<file path="src/rtl/quad_decoder.sv">
// Quadrature encoder decoder: turns debounced A/B edges into a position value
// with one-cycle detent and illegal-transition pulses.
module quad_decoder #(
    parameter int               WIDTH       = 8,
    parameter int               STEP        = 1,
    parameter int               SATURATE    = 0,
    parameter logic [WIDTH-1:0] RESET_VALUE = '0
) (
    input  logic             clk,
    input  logic             reset,
    input  logic             a,
    input  logic             b,
    input  logic             load,
    input  logic [WIDTH-1:0] load_value,
    output logic [WIDTH-1:0] value,
    output logic             up_pulse,
    output logic             down_pulse,
    output logic             error_pulse
);

    localparam logic [WIDTH:0] STEP_EXT = (WIDTH+1)'(STEP);

    logic [1:0]        cur_ab;
    logic [1:0]        prev_ab;
    logic signed [3:0] acc;
    logic signed [3:0] acc_step;
    logic signed [3:0] acc_upd;
    logic signed [3:0] acc_next;
    logic              fwd;
    logic              rev;
    logic              illegal;
    logic              land_zero;
    logic              detent_up;
    logic              detent_down;
    logic [WIDTH:0]    sum_ext;
    logic [WIDTH:0]    diff_ext;
    logic [WIDTH-1:0]  inc_value;
    logic [WIDTH-1:0]  dec_value;
    logic [WIDTH-1:0]  value_next;

    always_comb begin
        cur_ab = {a, b};
        fwd    = 1'b0;
        rev    = 1'b0;
        case ({prev_ab, cur_ab})
            4'b0001, 4'b0111, 4'b1110, 4'b1000: fwd = 1'b1;
            4'b0010, 4'b1011, 4'b1101, 4'b0100: rev = 1'b1;
            default: ;
        endcase
        illegal   = ((prev_ab ^ cur_ab) == 2'b11);
        acc_step  = fwd ? 4'sd1 : (rev ? -4'sd1 : 4'sd0);
        acc_upd   = acc + acc_step;
        land_zero = (fwd || rev) && (cur_ab == 2'b00);
        // A detent only counts after four consistent steps ending at rest (00).
        detent_up   = land_zero && (acc_upd == 4'sd4);
        detent_down = land_zero && (acc_upd == -4'sd4);
        acc_next    = (illegal || land_zero) ? 4'sd0 : acc_upd;
    end

    // Extra MSB catches carry/borrow for the clamping variant.
    always_comb begin
        sum_ext   = {1'b0, value} + STEP_EXT;
        diff_ext  = {1'b0, value} - STEP_EXT;
        inc_value = ((SATURATE != 0) && sum_ext[WIDTH])  ? '1 : sum_ext[WIDTH-1:0];
        dec_value = ((SATURATE != 0) && diff_ext[WIDTH]) ? '0 : diff_ext[WIDTH-1:0];
        if (load)
            value_next = load_value;
        else if (detent_up)
            value_next = inc_value;
        else if (detent_down)
            value_next = dec_value;
        else
            value_next = value;
    end

    always_ff @(posedge clk) begin
        prev_ab <= cur_ab;
        if (reset) begin
            value       <= RESET_VALUE;
            acc         <= 4'sd0;
            up_pulse    <= 1'b0;
            down_pulse  <= 1'b0;
            error_pulse <= 1'b0;
        end else begin
            value       <= value_next;
            acc         <= acc_next;
            up_pulse    <= detent_up && !load;
            down_pulse  <= detent_down && !load;
            error_pulse <= illegal;
        end
    end

endmodule

</file>
<file path="config.mk">
export PLATFORM = asap7
export DESIGN_NAME = quad_decoder
export DESIGN_NICKNAME = d
export VERILOG_FILES = /design/src/rtl/quad_decoder.sv
export SDC_FILE = /design/constraint.sdc
export NUM_CORES = 1
export LEC_CHECK = 0
export BUFFER_PORTS_ARGS = -buffer_cell BUFx2_ASAP7_75t_R
export CAP_MARGIN = 20
export CORE_MARGIN = 1
export CORE_UTILIZATION = 55
export CORNER = WC
export DETAILED_ROUTE_END_ITERATION = 6
export GPL_TIMING_DRIVEN = 0
export PLACE_DENSITY = 0.79
export REMOVE_ABC_BUFFERS = 1
export SYNTH_ARGS = -nofsm -noshare
export SYNTH_HDL_FRONTEND = slang
export SYNTH_SLANG_ARGS = --single-unit
</file>
<file path="constraint.sdc">
# times in ps, capacitances in fF
create_clock -name clk -period 1150 [get_ports clk]
set_input_delay 0 -clock clk [delete_from_list [all_inputs] [get_ports clk]]
set_output_delay 0 -clock clk [all_outputs]
set_load 2 [all_outputs]
</file>
# Word-level counts from Yosys, hierarchy flattened
# Cells that the tools add are included.
# op_classes
n_mux,7
n_reduce_logical,13
n_eq_ne,11
order_cmp,0
bitwise_logic,1
mul,0
n_shift,0
add_sub_neg,3
div_mod_pow,0
# op_table
operator,count
8-bit 2-to-1 mux,3
4-bit == test (second input constant),5
4-bit by 3-bit == test with 1-bit output (second input constant),3
8-bit by 1-bit adder with 8-bit output (second input constant),1
4-bit 2-to-1 mux,2
4-bit OR reduction,2
8-bit by 1-bit subtractor with 8-bit output (second input constant),1
1-bit logical AND,5
4-bit adder,1
4-bit by 1-bit == test with 1-bit output (second input constant),1
4-bit by 2-bit == test with 1-bit output (second input constant),1
3-bit nonzero test,1
2-bit == test (second input constant),1
2-bit zero test,1
1-bit logical OR,2
1-bit 2-to-1 mux,2
2-bit OR reduction,1
2-bit bitwise XOR,1
1-bit zero test,1
# totals
rom_bits,0
in_bits,13
word_cells,41
mem_count,0
reg_bits,17
out_inout_bits,11
mem_bits_rw,0
latchBits,0

# Depth between registers and ports, before layout
# Gate-level depths: netlist of the first run.
# depth
word_depth,11
ltp_mapped,10
depth_no_buf,8

# Worst setup path after synthesis of the first run
# No wires, ideal clock.
# synth_path
path_kind,register to register
startpoint,register prev_ab[1]
endpoint,register value[7]
path_slack_ps,624.8
t_required_ps,1120.1
synth_period_minus_slack_ps,525.2
setup_ps,29.9
path_stages_with_launch,9
t_arrival_ps,495.3
path_buffers,0
cell_sequence,DFFHQNx1 -> XOR2x1 -> OR4x2 -> AND4x2 -> OA211x2 -> AO32x1 -> XNOR2x1 -> OR4x1 -> OAI21x1
# synth_via
elab_chain_cells,10
word_cells_on_any_way,24
cone_classes,add/sub (1); eq/ne (10); mux (6); reduce/logical (7)
# synth_rtl
item,line,source
"start, declared",24,logic [1:0] prev_ab;
"start signal, assigned",77,prev_ab <= cur_ab;
4-bit by 2-bit == test with 1-bit output (tied with other cells),45,"case ({prev_ab, cur_ab})"
4-bit OR reduction,45,
1-bit 2-to-1 mux,45,
4-bit 2-to-1 mux (2 in a row),51,acc_step = fwd ? 4'sd1 : (rev ? -4'sd1 : 4'sd0);
4-bit adder,52,acc_upd = acc + acc_step;
4-bit == test,55,detent_up = land_zero && (acc_upd == 4'sd4);
1-bit logical AND,55,
8-bit 2-to-1 mux,68,else if (detent_up)
8-bit 2-to-1 mux,66,if (load)
"end signal, assigned",85,value <= value_next;
"end, declared",15,"output logic [WIDTH-1:0] value,"
# Several ways; a longest one is shown, not always the timed one.
# A chain may end at the register's enable or synchronous reset.

# Worst setup path after layout of the first run
# Ends and elaborated chain as after synthesis.

==> results of run 1 <==
-- per-stage QoR --
step | instance area, µm² | utilization [%]
after global placement | 21.3 | 63.9
after detailed placement | 21.3 | 63.9
final | 23.0 | 68.9
after global routing | 23.0 | 68.9
after floorplan | 18.4 | -
after CTS | 23.0 | 68.9
-- critical path, stage by stage, from the launching register on --
cell and delay (ps):
DFFHQNx1 121, XOR2x1 57, OR4x2 88, OAI22x1 50, OAI21x1 41, AO32x1 64, XNOR2x1 33, OR4x1 65
OAI21x1 15, BUFx2 33
-- registers in the layout, summed over array words and instances, names as in the netlist --
signal	cells
acc	4
down_pulse	1
error_pulse	1
prev_ab	2
up_pulse	1
value	8
-- cell families (layout without fill, tap and decap cells) --
family	Yosys count	in the layout	synth area share, %
and+or+nand+nor	51	51	25.7
AOI/OAI and AO/OA	42	42	25.4
buffers and inverters	33	70	10.4
DFF	17	17	25.6
xor gates and xnor gates	15	15	12.9
-- final timing paths --
check / start / to / slack [ps]
worst min-delay path: b / prev_ab[0] / 6
worst max register to register: prev_ab[1] / value[7] / 563
worst min register to register: acc[1] / acc[1] / 116
worst max-delay path: prev_ab[1] / value[7] / 563
-- power groups by stage --
stage          combinational [µW]  clock (µW)  sequential, µW
2_1_floorplan                8.21           0            16.2
3_3_place_gp                 10.3           0            16.4
3_5_place_dp                 10.4           0            16.4
4_1_cts                      11.3        7.33            15.8
5_1_grt                      11.9        7.90            15.9
6_report                     11.3        7.22            15.8
-- cell usage after synthesis (2+ instances only) --
cell type	count
AND2x2	3
AND3x1	9
AND5x1	2
AO21x1	11
AOI21x1	5
BUFx2	4
BUFx6f	4
DFFHQNx1	17
INVx1	24
NAND2x1	6
NOR2x1	8
NOR3x1	2
OA211x2	6
OA21x2	5
OA222x2	2
OAI21x1	5
OAI22x1	2
OR2x2	3
OR3x1	10
OR4x1	3
XNOR2x1	6
XNOR2x2	5
XOR2x2	3
-- routing by layer --
metal,track usage [%],vias to the layer above
M7,0,-
M5,2.36,0
M6,0,0
M4,2.75,19
M2,14.0,766
M1,-,606
M3,17.4,61
-- final cells by class --
cell class | count | area, µm²
Inverter | 24 | 1.05
Tap cell | 42 | 1.22
Sequential cell | 17 | 4.96
Fill cell | 185 | 10.4
Timing Repair Buffer | 42 | 3.06
Clock buffer | 4 | 0.292
Multi-Input combinational cell | 108 | 12.4
==> key figures, run 1 <==
Status
  • Status: complete, no violations

Synth
  • Synth Warn #: 1
  • Primary FF master, synth: DFFHQNx1
  • Ys async rst share: 0%
  • Area leader, netlist: DFFHQNx1
  • Synth top area share: 25.6%
  • Syn Inst Count: 158
  • Cell Area, Synth: 19.4 µm²
  • Mean Syn Cell Area: 0.123 µm²
  • Synth Register Bits: 17
  • Register area share after synthesis: 25.6%
  • Cell variety after synth: 36
  • Top cells by area, synth: DFFHQNx1 (26%), INVx1 (5.4%), XNOR2x1 (5.4%)

Drt
  • WL/cell: 1.43 µm
  • First-pass DRT Iterations: 2
  • Initial DRC count: 19
  • ANT nets after route: 0
  • WL M3: 182 µm
  • M4 WL post-DR: 27 µm
  • Uppermost layer routed: M5
  • Wl on M2: 115 µm
  • Routed vias/inst: 6.13
  • DR vias: 1,452
  • Routed WL: 338 µm
  • Drc violations: 0

Timing
  • Final Hold Vio Count: 0
  • Slew headroom: 68.0%
  • Min cycle time layout: 587 ps
  • Final setup viols: 0
  • WHS: 6.16 ps
  • RSZ-0062 raised after global routing: no
  • Final Max Tran Viols: 0
  • Worst Skew: 6.23 ps
  • Setup TNS: 0 ps
  • Worst slew pin tran: 102 ps
  • Fmax achieved: 1700 MHz
  • Final Cycle Share: 51.1%
  • Setup ws final: 563 ps

CTS
  • CTS tree: done
  • CTS hold repair buffers: 19
  • Clock sinks: 17
  • Post-cts sizing count: 0
  • Reg clk slew, reported paths: 49 ps
  • Root Buffer: BUFx2
  • Worst skew pair latency: 68 ps
  • H-tree depth: 1
  • Setup Fix Bufs, Post-CTS: 0
  • Inserted Clock Buffers: 3
  • Clk buf depth: 2

Global route
  • First-pass GRT wire length: 601 µm
  • Vias in the first global route: 1,445
  • Largest net degree at the start of global routing: 14
  • Total gr overflow: 0
  • GRT Util Overall: 7.58%

Floorplanning
  • I/O pins: 24
  • DIE WIDTH: 7.94 µm
  • Core area: 33.4 µm²
  • Die height: 7.94 µm
  • Die ar.: 63.0 µm²
  • Starting density of the core: 58.1%
  • Rows: 21

Setup path
  • Crit-path max FO: 6
  • WS Path Type: flip-flop to flip-flop
  • Arrival time at the worst endpoint: 637 ps
  • WP data required: 1199 ps
  • Setup crit end kind: flip-flop
  • Startpoint types: flip-flop
  • R2R depth: 9

Run
  • Max Cap Viol: 0

Power
  • Int Pwr: 23.4 µW
  • Combinational Power Share: 32.9%
  • Overall Power: 34.4 µW
  • Part of the power in registers: 46.1%
  • Sw frac: 31.3%
  • Clock power frac: 21.0%
  • NetSw: 10.7 µW
  • P_leak: 0.264 µW
  • Power per cell area: 1490 nW/µm²
  • VDD IR max: 1.15 mV

Layout
  • Most common cell after layout, fill and taps aside: BUFx2
  • Post-layout nets: 209
  • # diodes: 0
  • Share of layout cells above drive strength 1: 40.5%
  • P&R area growth vs syn: 18.6%
  • Post-Layout Cell Count: 237
  • Commonest cells after routing, fill and taps aside: BUFx2 (46), INVx1 (24), DFFHQNx1 (17)

Placed design
  • IO Port Bufs: 23
  • Pre-CTS setup slack: 601 ps
  • Placed cells: 214
  • Gp weighted congestion: 0.477
  • HPWL after DPL: 261 µm

Min path
  • Worst Hold Class: primary input to flip-flop
  • Hold Crit Depth: 3
No activity file was read; power rests on OpenSTA's default activity.
==> run 2, diff against run 1 <==
==> constraint.sdc (replaced) <==
# times in ps, capacitances in fF
create_clock -name clk -period 575 [get_ports clk]
set_input_delay 0 -clock clk [delete_from_list [all_inputs] [get_ports clk]]
set_output_delay 0 -clock clk [all_outputs]
set_load 2 [all_outputs]
==> run 2 against run 1 <==
Net effect:
- flip-flop and latch count did not move
- sequential share of layout area fell by 0.42 points
- maximum frequency rose by 5.1%
- critical path depth did not move
- worst setup slack got worse by 550 ps
- critical path type unchanged
- critical endpoint is now value[5]
- largest power group unchanged
==> key figures, run 2 (same netlist as run 1, synthesis figures left out) <==
Status
  • Status: complete, no violations

CTS
  • Inserted Clock Buffers: 3
  • Root Buffer: BUFx2
  • Worst skew pair latency: 68 ps
  • H-tree depth: 1
  • CTS tree: done
  • Clock sinks: 17
  • Clk buf depth: 2
  • Reg clk slew, reported paths: 49 ps

Timing
  • Setup TNS: 0 ps
  • Final Max Tran Viols: 0
  • Final Cycle Share: 97.2%
  • Setup ws final: 16.0 ps
  • Min cycle time layout: 559 ps
  • Final Hold Vio Count: 0
  • Final setup viols: 0
  • Slew headroom: 67.9%
  • Worst slew pin tran: 103 ps
  • Worst Skew: 6.07 ps
  • Fmax achieved: 1790 MHz

Floorplanning
  • Die ar.: 63.0 µm²
  • Die height: 7.94 µm
  • Rows: 21
  • I/O pins: 24
  • Core area: 33.4 µm²
  • Starting density of the core: 58.1%
  • DIE WIDTH: 7.94 µm

Global route
  • Largest net degree at the start of global routing: 14
  • GRT Util Overall: 7.55%
  • Total gr overflow: 0
  • Vias in the first global route: 1,443
  • First-pass GRT wire length: 599 µm

Drt
  • WL M3: 193 µm
  • Wl on M2: 118 µm
  • DR vias: 1,466
  • Routed WL: 349 µm
  • ANT nets after route: 0
  • M4 WL post-DR: 24 µm
  • First-pass DRT Iterations: 2
  • WL/cell: 1.44 µm
  • Drc violations: 0
  • Initial DRC count: 27
  • Routed vias/inst: 6.06

Min path
  • Worst Hold Class: primary input to flip-flop
  • Endpoint, Worst Hold: value[1]
  • Hold_sp: load_value[1]
  • Hold Crit Depth: 3

Power
  • VDD IR max: 2.35 mV
  • P_leak: 0.275 µW
  • Overall Power: 68.9 µW
  • Power per cell area: 2930 nW/µm²

Layout
  • Final instance area: 23.5 µm²
  • # diodes: 0
  • P&R area growth vs syn: 21.4%
  • Most common cell after layout, fill and taps aside: BUFx2
  • Final Core Density: 70.5%
  • Largest regs: value (8), acc (4), prev_ab (2)
  • Fillcell total: 185
  • Post-layout nets: 214
  • Commonest cells after routing, fill and taps aside: BUFx2 (49), INVx1 (24), DFFHQNx1 (16)
  • Max FFs per register: 8
  • Biggest register: value
  • Share of layout cells above drive strength 1: 42.5%

Placed design
  • Post-Place Cell Area: 21.3 µm²
  • HPWL after DPL: 261 µm
  • Pre-CTS setup slack: 26.3 ps
  • IO Port Bufs: 23
  • Gp weighted congestion: 0.477

Setup path
  • Crit-path max FO: 7
  • Setup crit end kind: flip-flop
  • R2R Path End: value[5]
  • Arrival time at the worst endpoint: 608 ps
  • CP max-delay cell: DFFHQNx2
  • R2r setup slk: 16 ps
  • WP data required: 624 ps
  • Startpoint types: flip-flop
  • CP cell instances: XNOR2x1 -> OR4x2 -> OAI22x1 -> OA21x2 -> XNOR2x2 -> XNOR2x1 -> OA21x2 -> NOR2x1 -> BUFx2
  • CP startpoint: prev_ab[0]
  • R2R Path Start: prev_ab[0]
  • CP Buf/Inv Count: 1
  • WP depth: 9
  • Crit path max-delay family: compound AO/OA/AOI/OAI gates
  • WS Path Type: flip-flop to flip-flop
  • CP peak stage delay: 127 ps
  • R2R depth: 9

Run
  • Max Cap Viol: 0
==> run 2: timing repair <==
| item | CTS | global route |
|---|---|---|
| setup buffers | 0 | 4 |
| resized for setup | 0 | 1 |
| endpoints found under the hold margin | 12 | 2 |
| hold buffers | 18 | 2 |
| endpoints found under the setup margin | 0 | 2 |
==> run 2: cell type report <==
class / count / area [µm²] / share of cell area (%)
clock buffer: 4 / 0.292 / 1.24
inverter: 24 / 1.05 / 4.46
multi-input combinational: 108 / 12.4 / 52.8
sequential: 17 / 4.97 / 21.1
tap: 42 / 1.22 / 5.20
timing repair buffer: 47 / 3.57 / 15.2
==> run 2: how the worst max path moves through the flow <==
| stage | endpoint |
|---|---|
| finish | value[5] |
| global route | value[5] |
| CTS | value[5] |
| detailed placement | value[6] |
| global placement | value[6] |
| floorplan | value[7] |
==> run 2: report_power, final <==
group | internal (µW) | switching, µW | leakage (µW)
logic | 12.3 | 10.3 | 0.224
registers | 29.2 | 2.40 | 0.0475
clock network | 5.51 | 8.93 | 0.00377
total | 47.0 | 21.6 | 0.275
==> run 2: routing by layer <==
metal	up-vias	track usage [%]	part of all wire [%]
M4	19	2.75	6.9
M2	779	13.9	34
M6	0	0	0
M7	-	0	0
M5	0	2.36	3.7
M1	616	-	-
M3	52	17.4	55
==> run 2: tightest hold or removal path, stage by stage <==
cell,delay [ps]
BUFx2,19
OR2x2,23
OA211x2,32
==> run 2: metrics by stage <==
stage | hold WS (ps) | std cells
after detailed placement | 27.9 | 214
after CTS | 0.173 | 236
final | 6.93 | 242
after floorplan | -16.0 | 149
after global placement | 27.5 | 214
after global routing | 1.75 | 242
